==> config.mk <==
export PLATFORM = asap7
export DESIGN_NAME = axis_frame_packer
export DESIGN_NICKNAME = d
export VERILOG_FILES = /design/src/rtl/axis_frame_packer.sv
export SDC_FILE = /design/constraint.sdc
export NUM_CORES = 1
export LEC_CHECK = 0
export BUFFER_PORTS_ARGS = -buffer_cell BUFx2_ASAP7_75t_R
export CAP_MARGIN = 20
export CORE_MARGIN = 3
export CORE_UTILIZATION = 43
export CORNER = BC
export CTS_CLUSTER_DIAMETER = 30
export CTS_CLUSTER_SIZE = 40
export DETAILED_ROUTE_END_ITERATION = 16
export PLACE_DENSITY = 0.6
export SLEW_MARGIN = 20
export SYNTH_ARGS = -nofsm -noshare
export SYNTH_HDL_FRONTEND = slang
export SYNTH_SLANG_ARGS = --single-unit
export TNS_END_PERCENT = 1
==> constraint.sdc <==
# times in ps, capacitances in fF
create_clock -name clk -period 482 [get_ports clk]
set_input_delay 96.4 -clock clk [delete_from_list [all_inputs] [get_ports clk]]
set_output_delay 96.4 -clock clk [all_outputs]
set_load 0.5 [all_outputs]
==> src/rtl/axis_frame_packer.sv <==
// axis_frame_packer: buffers recovered RGB pixels in a small first-word-fall-through
// FIFO and emits them as an AXI4-Stream video frame. TUSER marks the first beat of a
// frame and TLAST marks the last one. Framing follows output transfers, so dropped
// pixels shorten the frame content but never shift the frame boundaries.
module axis_frame_packer #(
    parameter int IMG_WIDTH  = 512,
    parameter int IMG_HEIGHT = 512,
    parameter int FIFO_DEPTH = 16
) (
    input  logic                          clk,
    input  logic                          rst,
    input  logic [23:0]                   in_pixel,
    input  logic                          in_valid,
    output logic [31:0]                   M_AXIS_TDATA,
    output logic                          M_AXIS_TVALID,
    input  logic                          M_AXIS_TREADY,
    output logic                          M_AXIS_TLAST,
    output logic                          M_AXIS_TUSER,
    input  logic                          clear_ovf,
    output logic                          overflow,
    output logic                          frame_done,
    output logic [$clog2(FIFO_DEPTH):0]   fifo_level
);

    localparam int AW = $clog2(FIFO_DEPTH);
    localparam int LW = AW + 1;
    localparam int CW = (IMG_WIDTH  > 1) ? $clog2(IMG_WIDTH)  : 1;
    localparam int RW = (IMG_HEIGHT > 1) ? $clog2(IMG_HEIGHT) : 1;
    localparam logic [CW-1:0] COL_LAST   = CW'(IMG_WIDTH - 1);
    localparam logic [RW-1:0] ROW_LAST   = RW'(IMG_HEIGHT - 1);
    localparam logic [LW-1:0] LEVEL_FULL = LW'(FIFO_DEPTH);

    typedef enum logic {
        IDLE,
        ACTIVE
    } state_t;

    state_t        state, state_nxt;
    logic          done_nxt;
    logic [23:0]   mem [FIFO_DEPTH];
    logic [AW-1:0] wr_ptr, rd_ptr;
    logic [CW-1:0] col;
    logic [RW-1:0] row;
    logic          full, rd_en, wr_en, drop;
    logic          at_first, at_last;

    // FIFO handshake decode and the zero-latency output view of the FIFO head
    always_comb begin
        full          = (fifo_level == LEVEL_FULL);
        M_AXIS_TVALID = (fifo_level != '0);
        rd_en         = M_AXIS_TVALID & M_AXIS_TREADY;
        // a full FIFO still takes a pixel when the head leaves in the same cycle
        wr_en         = in_valid & (~full | rd_en);
        drop          = in_valid & full & ~rd_en;
        at_first      = (col == '0) && (row == '0);
        at_last       = (col == COL_LAST) && (row == ROW_LAST);
        M_AXIS_TDATA  = M_AXIS_TVALID ? {8'h00, mem[rd_ptr]} : '0;
        M_AXIS_TUSER  = M_AXIS_TVALID & at_first;
        M_AXIS_TLAST  = M_AXIS_TVALID & at_last;
    end

    // pixel storage; contents need no reset because the level gates visibility
    always_ff @(posedge clk) begin
        if (wr_en) begin
            mem[wr_ptr] <= in_pixel;
        end
    end

    // FIFO pointers and occupancy
    always_ff @(posedge clk or posedge rst) begin
        if (rst) begin
            wr_ptr     <= '0;
            rd_ptr     <= '0;
            fifo_level <= '0;
        end else begin
            if (wr_en) wr_ptr <= wr_ptr + 1'b1;
            if (rd_en) rd_ptr <= rd_ptr + 1'b1;
            case ({wr_en, rd_en})
                2'b10:   fifo_level <= fifo_level + 1'b1;
                2'b01:   fifo_level <= fifo_level - 1'b1;
                default: fifo_level <= fifo_level;
            endcase
        end
    end

    // sticky drop flag; a drop in the same cycle as a clear keeps it set
    always_ff @(posedge clk or posedge rst) begin
        if (rst) begin
            overflow <= 1'b0;
        end else if (drop) begin
            overflow <= 1'b1;
        end else if (clear_ovf) begin
            overflow <= 1'b0;
        end
    end

    // column/row position of the beat at the FIFO head, advanced per transfer
    always_ff @(posedge clk or posedge rst) begin
        if (rst) begin
            col <= '0;
            row <= '0;
        end else if (rd_en) begin
            if (col == COL_LAST) begin
                col <= '0;
                row <= (row == ROW_LAST) ? '0 : row + 1'b1;
            end else begin
                col <= col + 1'b1;
            end
        end
    end

    // frame state register and registered end-of-frame pulse
    always_ff @(posedge clk or posedge rst) begin
        if (rst) begin
            state      <= IDLE;
            frame_done <= 1'b0;
        end else begin
            state      <= state_nxt;
            frame_done <= done_nxt;
        end
    end

    // frame FSM: a beat that is both first and last keeps the FSM in IDLE
    always_comb begin
        state_nxt = state;
        done_nxt  = 1'b0;
        case (state)
            IDLE: begin
                if (rd_en) begin
                    if (at_last) done_nxt  = 1'b1;
                    else         state_nxt = ACTIVE;
                end
            end
            ACTIVE: begin
                if (rd_en && at_last) begin
                    state_nxt = IDLE;
                    done_nxt  = 1'b1;
                end
            end
            default: state_nxt = IDLE;
        endcase
    end

endmodule

# Word-level counts from Yosys, hierarchy flattened
# Memories as Yosys holds them, arrays and structs flattened.
# Index checks and enable logic that the tools add are counted.
# totals
regBits,34
ram_bits,384
in_bits,29
elab_cells,55
n_memories,1
# classes
add_sub_neg,6
n_eq_ne,5
n_mux,16
bitwise,10
n_reduce_logical,9
# memory_table
memory,words,word_bits,read_ports,rd_ports_with_merged_regs,write_ports,line_no,rtl
mem,16,24,1,0,1,40,logic [23:0] mem [FIFO_DEPTH];
# ops
cell,count
$mux 24,1
$add 9x1->9 const B,2
$eq 9x9->1 const B,2
$logic_not 9->1,2
$mux 9,2
$mux 1,10
$pmux 5 s2,1
$add 4x1->4 const B,2
$and 1x1->1,6
$add 5x1->5 const B,1
$eq 5x5->1 const B,1
$reduce_bool 5->1,1
$sub 5x1->5 const B,1
$pmux 1 s2,2
$reduce_bool 2->1,2
$logic_and 1x1->1,3
$not 1->1,3
$eq 2x1->1 const B,1
$eq 2x2->1 const B,1
$reduce_and 2->1,1
$or 1x1->1,1

# Longest topological paths before layout
# Gate-level depths: netlist (run 1).
# depth
depth_word,6
mapped_depth,11
mapped_depth_nobuf,10

# Worst setup path after synthesis (run 1)
# Ideal clock, no wire load.
# synth_timing
path_type,in2reg
from,input M_AXIS_TREADY
to,register fifo_level[3]
arrival_ps,294.3
required_time_ps,467.1
setup_slack_ps,172.9
cell_stages,11
path_buffers,1
path_cell_list,BUFx3 -> INVx1 -> OR3x1 -> INVx1 -> FAx1 -> INVx1 -> FAx1 -> INVx1 -> OR4x1 -> AND4x1 -> AO221x1
# synth_via
elab_chain_cells,5
# synth_rtl
item,line_no,rtl
start: declaration,16,"input logic M_AXIS_TREADY,"
$and 1x1->1 *,51,rd_en = M_AXIS_TVALID & M_AXIS_TREADY;
$or 1x1->1,53,wr_en = in_valid & (~full | rd_en);
$and 1x1->1,53,
$eq 2x1->1 / $eq 2x2->1 (equally long branches),78,"case ({wr_en, rd_en})"
$pmux 5 s2 / $reduce_bool 2->1 (equally long branches),--,
end signal: assignment,79,2'b10: fifo_level <= fifo_level + 1'b1;
end signal: assignment,80,2'b01: fifo_level <= fifo_level - 1'b1;
end signal: assignment,81,default: fifo_level <= fifo_level;
end: declaration,22,output logic [$clog2(FIFO_DEPTH):0] fifo_level
# Every way passes the cells marked *; elsewhere a longest branch is shown, timed or not.
# A chain may end at the register's enable or synchronous reset.

# Worst setup path after layout (run 1)
# layout_timing
from,register rd_ptr[1]
to,output M_AXIS_TDATA[13]
# layout_via
elab_chain_cells,2
# layout_rtl
item,line_no,rtl
start: declaration,41,"logic [AW-1:0] wr_ptr, rd_ptr;"
start signal: assignment,77,if (rd_en) rd_ptr <= rd_ptr + 1'b1;
$mem_v2 16x24,--,
$mux 24,57,"M_AXIS_TDATA = M_AXIS_TVALID ? {8'h00, mem[rd_ptr]} : '0;"
end: declaration,14,"output logic [31:0] M_AXIS_TDATA,"
# Every way passes these cells.

==> results by group, run 1 <==
Synth
  • Synth Instances: between 2000 and 2500
  • Post-Syn Area: approximately 280 um^2
  • Area leader, netlist: DFFHQNx1
  • Post-synth top cells: DFFHQNx1 (384), AO21x1 (312), NAND2x1 (291), NOR2x1 (272), INVx1 (213)
  • Synth async-reset ratio: 0.0791
  • Leading post-synthesis cells by cell area: DFFHQNx1 (40%), AO21x1 (9.7%), NAND2x1 (9.0%), NOR2x1 (8.5%), OA211x2 (7.0%)
  • Syn avg cell area: ~0.13 um^2
  • Ys flop type: DFFHQNx1
  • Count leader, synth: DFFHQNx1
  • Post-synthesis cell type count: 35
  • Seq/Total Area, Yosys: 0.442
  • Area share of the leading cell type in the synthesized netlist: 0.398
  • Synth warn: 1
  • Yosys reg bits: roughly 420

STA
  • Worst slew pin tran: 218 ps
  • Clk_skew: a little under 9 ps
  • Final setup violation count: 0
  • Max_slew headroom: 0.318
  • Final Max Slew Viols: 0
  • Min cycle time layout: approximately 460 ps
  • Final Hold Viols: 0
  • Final Cycle Share: 0.952
  • F_max: roughly 2.2 GHz
  • Setup tns final: 0 ps
  • Unrepaired setup endpoints after global routing: no

Critical path
  • Critical Path RT: ~390 ps
  • Critical Path AT: 363 ps
  • Critical Path End Type: primary output
  • Critical path fanouts, max: 102
  • CP max-delay cell: DFFASRHQNx1
  • Slowest stage delay, CP: roughly 71 ps
  • CP Class: flop to primary output
  • CP Launch Type: flop
  • CP Cell Sequence: BUFx24 -> OA211x2 -> OR4x1 -> AO221x1 -> BUFx2

Global route
  • Largest net degree at the start of global routing: a little over 100
  • Gr ovfl total: 0
  • First-pass GRT wire length: roughly 9 mm
  • Overall Global Routing Usage: 0.0716
  • Number of global-route vias before repair: between 15000 and 20000

Placed design
  • PortBufs: between 60 and 70
  • DP HPWL: 3.80 mm
  • Cell Area, Placed: between 200 and 300 um^2
  • Placer Congestion: approximately 0.54

Clocking
  • Clock latency on the worst-skew pair: 69 ps
  • CTS buffer count: 14
  • Clock tree from TritonCTS: done
  • Post-CTS Resized: 0
  • Post-CTS Setup Inserts: 0
  • Root Buffer: BUFx8
  • Clock Tree Buf Depth: 3
  • CTS HTree Levels: 1
  • Worst-path clk slew: 22 ps
  • # hold bufs at CTS: 0
  • CTS Sinks: 417

Floorplan
  • DIE HEIGHT: ~32 um
  • Starting Density: 0.439
  • Num ports: 71
  • Core Area: 641 um^2
  • Die Area: around 1000 um^2
  • Cell Rows: just over 90
  • Die width: between 30 and 40 um

Power
  • Clock power share: 0.099
  • Worst vdd ir: about 6.8 mV
  • Logic pwr share: 0.468
  • Seq pwr share: 0.433
  • Psw: 0.00243 W
  • Sw Ratio: 0.344
  • Leak Pwr: 168 nW
  • Cell Pwr Density: 24400 mW/mm^2
  • Internal: roughly 0.0046 W

Layout
  • Ant diodes: 0
  • Layout Cell Area excl Fill: 289 um^2
  • Final #Nets: between 2000 and 2500
  • Share of cells above drive strength 1: 0.228
  • Syn-to-layout area delta: 2.55%

Drt
  • Initial drt markers: between 400 and 500
  • Final wirelength: between 6 and 7 mm
  • Post-DR wirelength/cell: between 2 and 3 um
  • Residual DRC: 0
  • Antenna viol nets, final: 0
  • DR vias/cell: 7.66
  • Drt pass-1 iters: 4
  • DR vias: around 18000

Status
  • Status: finished, final reports clean

Hold path
  • Worst hold path class: primary input to flop

Flow run
  • Number of max-cap violations: 0
layer usage:
metal,wire (um),part of all wire,vias up,track usage
M7,0,0,-,0
M5,171,0.028,2,0.0129
M6,2,0.00032,0,0
M4,494,0.080,118,0.0147
M1,-,-,7128,-
M3,2930,0.47,857,0.142
M2,2610,0.42,10200,0.177
stage by stage:
stage | power, W | worst slack [ps] | util | hold WS (ps) | instances
floorplan | 0.00591 | 173 | - | 37.0 | 2238
global placement | 0.00638 | 105 | 0.442 | 38.8 | 2374
detailed placement | 0.00639 | 103 | 0.442 | 38.4 | 2374
CTS | 0.00706 | 24.8 | 0.450 | 26.0 | 2393
global route | 0.00729 | 13.4 | 0.450 | 26.9 | 2393
finish | 0.00705 | 22.9 | 0.450 | 30.0 | 2393
critical path: cells and delay by family (launching register included):
kind / cells / cell delay, ps
AOI/OAI and AO/OA: 2 / 77
buffers and inverters: 2 / 55
DFF: 1 / 71
and+or+nand+nor: 1 / 25
state kept, by name, indices dropped and copies added, names as in the netlist:
name / cells
mem: 384
col: 9
row: 9
fifo_level: 5
rd_ptr: 4
wr_ptr: 4
frame_done: 1
overflow: 1
placed cells by master (no fill, tap or decap), types with 2 or more instances in the layout:
| master | netlist | final |
|---|---|---|
| OR2x2 | 5 | 5 |
| OA21x2 | 170 | 170 |
| XNOR2x2 | 8 | 8 |
| AND5x1 | 5 | 5 |
| AO21x1 | 312 | 312 |
| NOR2x1 | 272 | 272 |
| DFFHQNx1 | 384 | 384 |
| OR5x1 | 3 | 3 |
| XOR2x2 | 15 | 15 |
| NAND2x1 | 291 | 291 |
| AO221x1 | 25 | 25 |
| DFFASRHQNx1 | 33 | 33 |
| OR4x1 | 35 | 35 |
| BUFx3 | 22 | 20 |
| AO22x1 | 2 | 2 |
| INVx1 | 213 | 213 |
| TIELOx1 | 1 | 8 |
| BUFx2 | 160 | 65 |
| OR3x1 | 16 | 16 |
| BUFx8 | 0 | 3 |
| OA211x2 | 168 | 168 |
| AND3x1 | 9 | 9 |
| BUFx6f | 3 | 9 |
| OAI21x1 | 5 | 5 |
| AND2x2 | 12 | 12 |
| FAx1 | 2 | 2 |
| TIEHIx1 | 1 | 33 |
| BUFx16f | 0 | 12 |
| AOI211x1 | 3 | 3 |
| AND4x1 | 14 | 14 |
power by group through the flow:
stage          clock (W)  sequential (W)  combinational (W)
6_report        0.000695         0.00306            0.00330
5_1_grt         0.000733         0.00310            0.00346
4_1_cts         0.000706         0.00306            0.00330
3_5_place_dp           0         0.00311            0.00328
3_3_place_gp           0         0.00311            0.00327
2_1_floorplan          0         0.00305            0.00286
area by class of cell:
class	count	area (um^2)
tie	41	1.79
sequential	417	124
clock buffer	18	4.59
clock inverter	1	0.554
multi-input combinational	1377	133
timing repair buffer	92	8.02
tap	233	6.79
inverter	214	9.37
fill	3276	353
logic make-up after synthesis:
logic type	Yosys count	share of synthesized area
adders and majority gates	2	0.00145
buffers and inverters	403	0.0848
xor gates and xnor gates	23	0.0131
other	2	0.000311
DFF	417	0.442
AOI/OAI and AO/OA	687	0.247
and+or+nand+nor	665	0.211
worst paths after layout:
| check | from | end | slack [ps] | cells past startpoint |
|---|---|---|---|---|
| max | rd_ptr[1]$_DFFE_PP0P_ | M_AXIS_TDATA[13] | 23 | 5 |
| min | clear_ovf | overflow$_DFFE_PP0P_ | 30 | 2 |
| max reg2reg | fifo_level[2]$_DFFE_PP0P_ | mem[11][21]$_DFFE_PP_ | 178 | 5 |
| min in group asynchronous | rst | row[7]$_DFFE_PP0P_ | 80 | 2 |
| max in group asynchronous | rst | rd_ptr[2]$_DFFE_PP0P_ | 367 | 2 |
| min reg2reg | overflow$_DFFE_PP0P_ | overflow$_DFFE_PP0P_ | 39 | 1 |
(Power assumes the default switching activity.)
==> inputs of run 2 (changes only) <==
--- a/config.mk
+++ b/config.mk
@@ -7,7 +7,6 @@
 export LEC_CHECK = 0
 export BUFFER_PORTS_ARGS = -buffer_cell BUFx2_ASAP7_75t_R
 export CAP_MARGIN = 20
-export CORE_MARGIN = 3
 export CORE_UTILIZATION = 43
 export CORNER = BC
 export CTS_CLUSTER_DIAMETER = 30
==> constraint.sdc (replaced) <==
# times in ps, capacitances in fF
create_clock -name clk -period 570 [get_ports clk]
set_input_delay 114 -clock clk [delete_from_list [all_inputs] [get_ports clk]]
set_output_delay 114 -clock clk [all_outputs]
set_load 0.5 [all_outputs]
==> run 2 against run 1 <==
Critical path depth rose by 1. Final area barely moved. Via count rose by 0.17%. Wire length fell by 1.9%. Utilization fell by 0.46 points. Clock-buffer cell count fell by 1. Worst hold slack improved by 9.5 ps. Register-to-register slack improved by 55 ps. Flip-flop and latch count did not move. First-iteration DRC count fell by 8.9%. Critical path type unchanged. Cell count rose by 0.25%.
==> results by group, run 2 (synthesized netlist as in run 1, its figures left out) <==
Status
  • Status: finished, final reports clean

Critical path
  • Critical Path AT: between 300 and 400 ps
  • CP Class: flop to primary output
  • Critical path fanouts, max: 53
  • Critical Path End Type: primary output
  • Critical Path RT: approximately 460 ps
  • CP Launch Type: flop

STA
  • Unrepaired setup endpoints after global routing: no
  • F_max: approximately 2.0 GHz
  • Final Hold Viols: 0
  • Final setup violation count: 0
  • Final Cycle Share: 0.891
  • Clk_skew: ~11 ps
  • Worst setup margin: 62.0 ps
  • Final Max Slew Viols: 0
  • Worst slew pin tran: roughly 210 ps
  • Max_slew headroom: 0.342
  • Setup tns final: 0 ps
  • Hold Worst Slack: 39.4 ps
  • Min cycle time layout: ~510 ps

Floorplan
  • Starting Density: 0.434
  • Num ports: 71
  • Core Area: roughly 650 um^2
  • Die width: 27.6 um
  • Cell Rows: 94
  • DIE HEIGHT: around 28 um
  • Die Area: 761 um^2

Drt
  • DR vias/cell: 7.66
  • DR vias: roughly 18000
  • Residual DRC: 0
  • Antenna viol nets, final: 0
  • Post-DR wirelength/cell: between 2 and 3 um
  • Drt pass-1 iters: 4
  • Initial drt markers: around 440
  • Final wirelength: 6.09 mm

Power
  • Seq pwr share: 0.436
  • Worst vdd ir: roughly 4.6 mV
  • Psw: 0.00205 W
  • Cell Pwr Density: 20600 mW/mm^2
  • Logic pwr share: 0.465
  • Sw Ratio: 0.344
  • Internal: ~0.0039 W
  • Clock power share: 0.099
  • Leak Pwr: 168 nW

Clocking
  • CTS HTree Levels: 1
  • Post-CTS Setup Inserts: 0
  • Root Buffer: BUFx8
  • CTS buffer count: 14
  • Worst-path clk slew: around 27 ps
  • Clock latency on the worst-skew pair: around 70 ps
  • CTS Sinks: between 400 and 500
  • Clock Tree Buf Depth: 3
  • Clock tree from TritonCTS: done
  • # hold bufs at CTS: 0
  • Post-CTS Resized: 0

Layout
  • Ant diodes: 0
  • Commonest cells after routing, fill and taps aside: DFFHQNx1 (384), AO21x1 (312), NAND2x1 (291), NOR2x1 (272), INVx1 (213)
  • Most common cell after layout, fill and taps aside: DFFHQNx1
  • Fill cell total of the finished layout: roughly 3200
  • Largest register FFs: roughly 380
  • Top Registers: mem x384, col x9, row x9
  • Most flop-heavy register: mem
  • Final #Nets: between 2000 and 2500
  • Syn-to-layout area delta: 2.60%
  • Non-Filler Instances: approximately 2400
  • Share of cells above drive strength 1: 0.229
  • Post-layout util: 0.445

Placed design
  • DP HPWL: 3.65 mm
  • Placer Congestion: about 0.55
  • Dpl cells: ~2400
  • PortBufs: 62
  • Dpl ws: between 100 and 150 ps

Flow run
  • Number of max-cap violations: 0

Global route
  • Gr ovfl total: 0
  • Grt M2 use: 0.234
  • Number of global-route vias before repair: between 15000 and 20000
  • Overall Global Routing Usage: 0.0942
  • M4 Use GR: 0.0230
  • Grt M3 use: 0.191
  • First-pass GRT wire length: just over 9 mm
  • Largest net degree at the start of global routing: 54
  • GR peak layer: M2

Hold path
  • Worst hold path class: flop to flop
==> run 2: cell types whose count changed in the layout (fill, tap and decap cells not counted) <==
| cell | before | now |
|---|---|---|
| BUFx2 | 65 | 64 |
| BUFx24 | 1 | 0 |
| BUFx3 | 20 | 23 |
| BUFx6f | 9 | 11 |
==> run 2: path summary, 6_finish.rpt <==
kind	from	endpoint	slack, ps	cells after the start
worst max-delay path	rd_ptr[0]$_DFFE_PP0P_	M_AXIS_TDATA[6]	62	6
worst min-delay path	overflow$_DFFE_PP0P_	overflow$_DFFE_PP0P_	39	1
worst max register to register	fifo_level[3]$_DFFE_PP0P_	mem[15][4]$_DFFE_PP_	233	7
worst min register to register	overflow$_DFFE_PP0P_	overflow$_DFFE_PP0P_	39	1
max in group asynchronous	rst	col[8]$_DFFE_PP0P_	438	2
min in group asynchronous	rst	col[3]$_DFFE_PP0P_	96	2
==> run 2: area by class of cell <==
| type | count | area [um^2] | share of cell area |
|---|---|---|---|
| Tap cell | 236 | 6.88 | 0.0238 |
| Tie cell | 41 | 1.79 | 0.00621 |
| Timing Repair Buffer | 96 | 8.14 | 0.0282 |
| Clock buffer | 17 | 4.52 | 0.0157 |
| Clock inverter | 1 | 0.554 | 0.00192 |
| Multi-Input combinational cell | 1377 | 133 | 0.461 |
| Sequential cell | 417 | 124 | 0.431 |
| Inverter | 214 | 9.37 | 0.0325 |
==> run 2: worst max-delay path, stage by stage, from the launching register on <==
cell	delay [ps]
DFFASRHQNx1	46
BUFx3	45
NOR2x1	88
OA211x2	59
OR4x1	27
AO221x1	29
BUFx2	19
==> run 2: through the flow <==
step	instance area, um^2	power [W]
CTS	289	0.00596
detailed placement	284	0.00540
global placement	284	0.00538
floorplan	283	0.00500
global route	289	0.00615
finish	289	0.00595
==> run 2: power by group through the flow <==
| stage | sequential (W) | clock (W) | combinational (W) |
|---|---|---|---|
| final | 0.00259 | 0.000586 | 0.00277 |
| after global routing | 0.00263 | 0.000619 | 0.00290 |
| after CTS | 0.00260 | 0.000596 | 0.00277 |
| after detailed placement | 0.00264 | 0 | 0.00276 |
| after global placement | 0.00264 | 0 | 0.00274 |
| after floorplan | 0.00258 | 0 | 0.00242 |
==> run 2: routing by layer <==
layer,wire [um],part of all wire,vias up
M1,-,-,7135
M2,2570,0.42,10400
M3,2930,0.48,792
M4,524,0.086,87
M5,73,0.012,0
M6,0,0,0
M7,0,0,-
==> inputs of run 3 (changes only) <==
--- a/config.mk
+++ b/config.mk
@@ -12,6 +12,7 @@
 export CTS_CLUSTER_DIAMETER = 30
 export CTS_CLUSTER_SIZE = 40
 export DETAILED_ROUTE_END_ITERATION = 16
+export MAX_ROUTING_LAYER = M5
 export PLACE_DENSITY = 0.6
 export SLEW_MARGIN = 20
 export SYNTH_ARGS = -nofsm -noshare
==> run 3 against run 2 <==
The flow now finishes with violations (max-slew violations). Largest power group unchanged. Sequential power hardly changed. Maximum frequency is 3.9% lower. Wire length is 0.44% higher. Global-route usage is 2.8 points higher. Die area stayed put. Final area is 0.22% lower. Flip-flop and latch count stayed put. Via count is 0.21% lower. Clock power hardly changed. Clock-buffer cell count is 1 higher. Highest routed layer unchanged.
==> results by group, run 3 (synthesized netlist as in run 1, its figures left out) <==
Status
  • Status: complete, but fails checks
  • Violated checks: max-slew violations

Layout
  • Most common cell after layout, fill and taps aside: DFFHQNx1
  • Largest register FFs: approximately 380
  • Most flop-heavy register: mem
  • Ant diodes: 0
  • Post-layout util: 0.445
  • Syn-to-layout area delta: 2.37%
  • Fill cell total of the finished layout: 3240
  • Share of cells above drive strength 1: 0.226
  • Final #Nets: between 2000 and 2500
  • Commonest cells after routing, fill and taps aside: DFFHQNx1 (384), AO21x1 (312), NAND2x1 (291), NOR2x1 (272), INVx1 (213)
  • Top Registers: mem x384, col x9, row x9

STA
  • F_max: around 1.9 GHz
  • Setup tns final: 0 ps
  • Final Max Slew Viols: between 50 and 60
  • Max_slew headroom: -0.165
  • Final Cycle Share: 0.928
  • Clk_skew: roughly 8.0 ps
  • Final setup violation count: 0
  • Final Hold Viols: 0
  • Worst setup margin: 41.3 ps
  • Unrepaired setup endpoints after global routing: no
  • Hold Worst Slack: a little under 40 ps
  • Worst slew pin tran: 373 ps
  • Min cycle time layout: about 530 ps

Critical path
  • Critical Path RT: approximately 460 ps
  • CP max-delay cell: OA211x2
  • CP Class: flop to primary output
  • CP Launch Type: flop
  • Slowest stage delay, CP: approximately 75 ps
  • Critical path fanouts, max: between 100 and 150
  • Critical Path AT: slightly above 400 ps
  • Critical Path Start: rd_ptr[1]$_DFFE_PP0P_
  • R2R depth: 6
  • Worst R2R Start: fifo_level[4]$_DFFE_PP0P_
  • CP Cell Sequence: BUFx24 -> OA211x2 -> OA21x2 -> AO221x1 -> BUFx2
  • Critical path destination: M_AXIS_TDATA[16]
  • Critical Path End Type: primary output
  • R2r setup slk: between 200 and 300 ps
  • Reg2reg end: mem[6][21]$_DFFE_PP_

Power
  • Worst vdd ir: 6.81 mV
  • Leak Pwr: 167 nW
  • Sw Ratio: 0.343
  • Psw: 0.00205 W
  • Logic pwr share: 0.470
  • Internal: 0.00393 W
  • Cell Pwr Density: slightly above 20000 mW/mm^2
  • Seq pwr share: 0.432
  • Clock power share: 0.098

Floorplan
  • DIE HEIGHT: 27.6 um
  • Die width: between 20 and 30 um
  • Starting Density: 0.434
  • Die Area: about 760 um^2
  • Core Area: between 600 and 700 um^2
  • Cell Rows: 94
  • Num ports: 71

Placed design
  • PortBufs: 62
  • Placer Congestion: 0.598
  • Dpl ws: approximately 170 ps
  • DP HPWL: about 3.6 mm

Drt
  • Post-DR wirelength/cell: between 2 and 3 um
  • Antenna viol nets, final: 0
  • Initial drt markers: 512
  • Final wirelength: between 6 and 7 mm
  • DR vias/cell: 7.66
  • Drt pass-1 iters: 4
  • Residual DRC: 0
  • DR vias: 18300

Clocking
  • Clock Tree Buf Depth: 3
  • Clock tree from TritonCTS: done
  • CTS HTree Levels: 1
  • Worst-path clk slew: 23 ps
  • # hold bufs at CTS: 0
  • Post-CTS Resized: 0
  • Clock latency on the worst-skew pair: 68 ps
  • CTS Sinks: approximately 420
  • Root Buffer: BUFx8
  • CTS buffer count: 14
  • Post-CTS Setup Inserts: 0

Global route
  • Number of global-route vias before repair: about 16000
  • Gr ovfl total: 0
  • Largest net degree at the start of global routing: 146
  • Overall Global Routing Usage: 0.123
  • First-pass GRT wire length: between 9 and 10 mm

Hold path
  • Worst hold path class: flop to flop
  • Min-Delay Startpoint: overflow$_DFFE_PP0P_

Flow run
  • Number of max-cap violations: 0
==> run 3: cell count changes in the layout (fill, tap and decap cells not counted), sizes merged <==
| cell | change |
|---|---|
| BUF | -7 |
==> run 3: stage by stage <==
stage / power (W) / instance area (um^2) / std cells
floorplan: 0.00500 / 283 / 2238
global placement: 0.00538 / 283 / 2373
detailed placement: 0.00539 / 283 / 2373
CTS: 0.00596 / 288 / 2392
global route: 0.00616 / 288 / 2392
finish: 0.00598 / 288 / 2392
==> run 3: final cells by class <==
type,instances,area [um^2],share of cell area
Multi-Input combinational cell,1377,133,0.462
Sequential cell,417,124,0.432
Inverter,214,9.37,0.0325
Timing Repair Buffer,88,7.44,0.0258
Tap cell,236,6.88,0.0239
Clock buffer,18,4.59,0.0159
Tie cell,41,1.79,0.00622
Clock inverter,1,0.554,0.00192
==> run 3: critical path: cells and delay by family, from the launching register on <==
family | cells | cell delay (ps)
AOI/OAI and AO/OA | 3 | 117
buffers and inverters | 2 | 48
DFF | 1 | 66
==> run 3: worst min path at each step <==
stage / end / cells past startpoint
global placement: overflow$_DFFE_PP0P_ / 1
finish: overflow$_DFFE_PP0P_ / 1
floorplan: overflow$_DFFE_PP0P_ / 1
global route: overflow$_DFFE_PP0P_ / 1
detailed placement: overflow$_DFFE_PP0P_ / 1
CTS: overflow$_DFFE_PP0P_ / 1
==> run 3: routing by layer <==
layer | track usage | routed length, um
M2 | 0.234 | 2620
M3 | 0.192 | 2940
M4 | 0.0213 | 484
M5 | 0.00954 | 73
M6 | - | 0
M7 | - | 0
==> run 3: power groups by stage <==
stage               clock (W)  combinational [W]  sequential, W
finish               0.000589            0.00281        0.00258
global route         0.000621            0.00292        0.00262
CTS                  0.000596            0.00277        0.00259
detailed placement          0            0.00276        0.00263
global placement            0            0.00275        0.00263
floorplan                   0            0.00242        0.00258
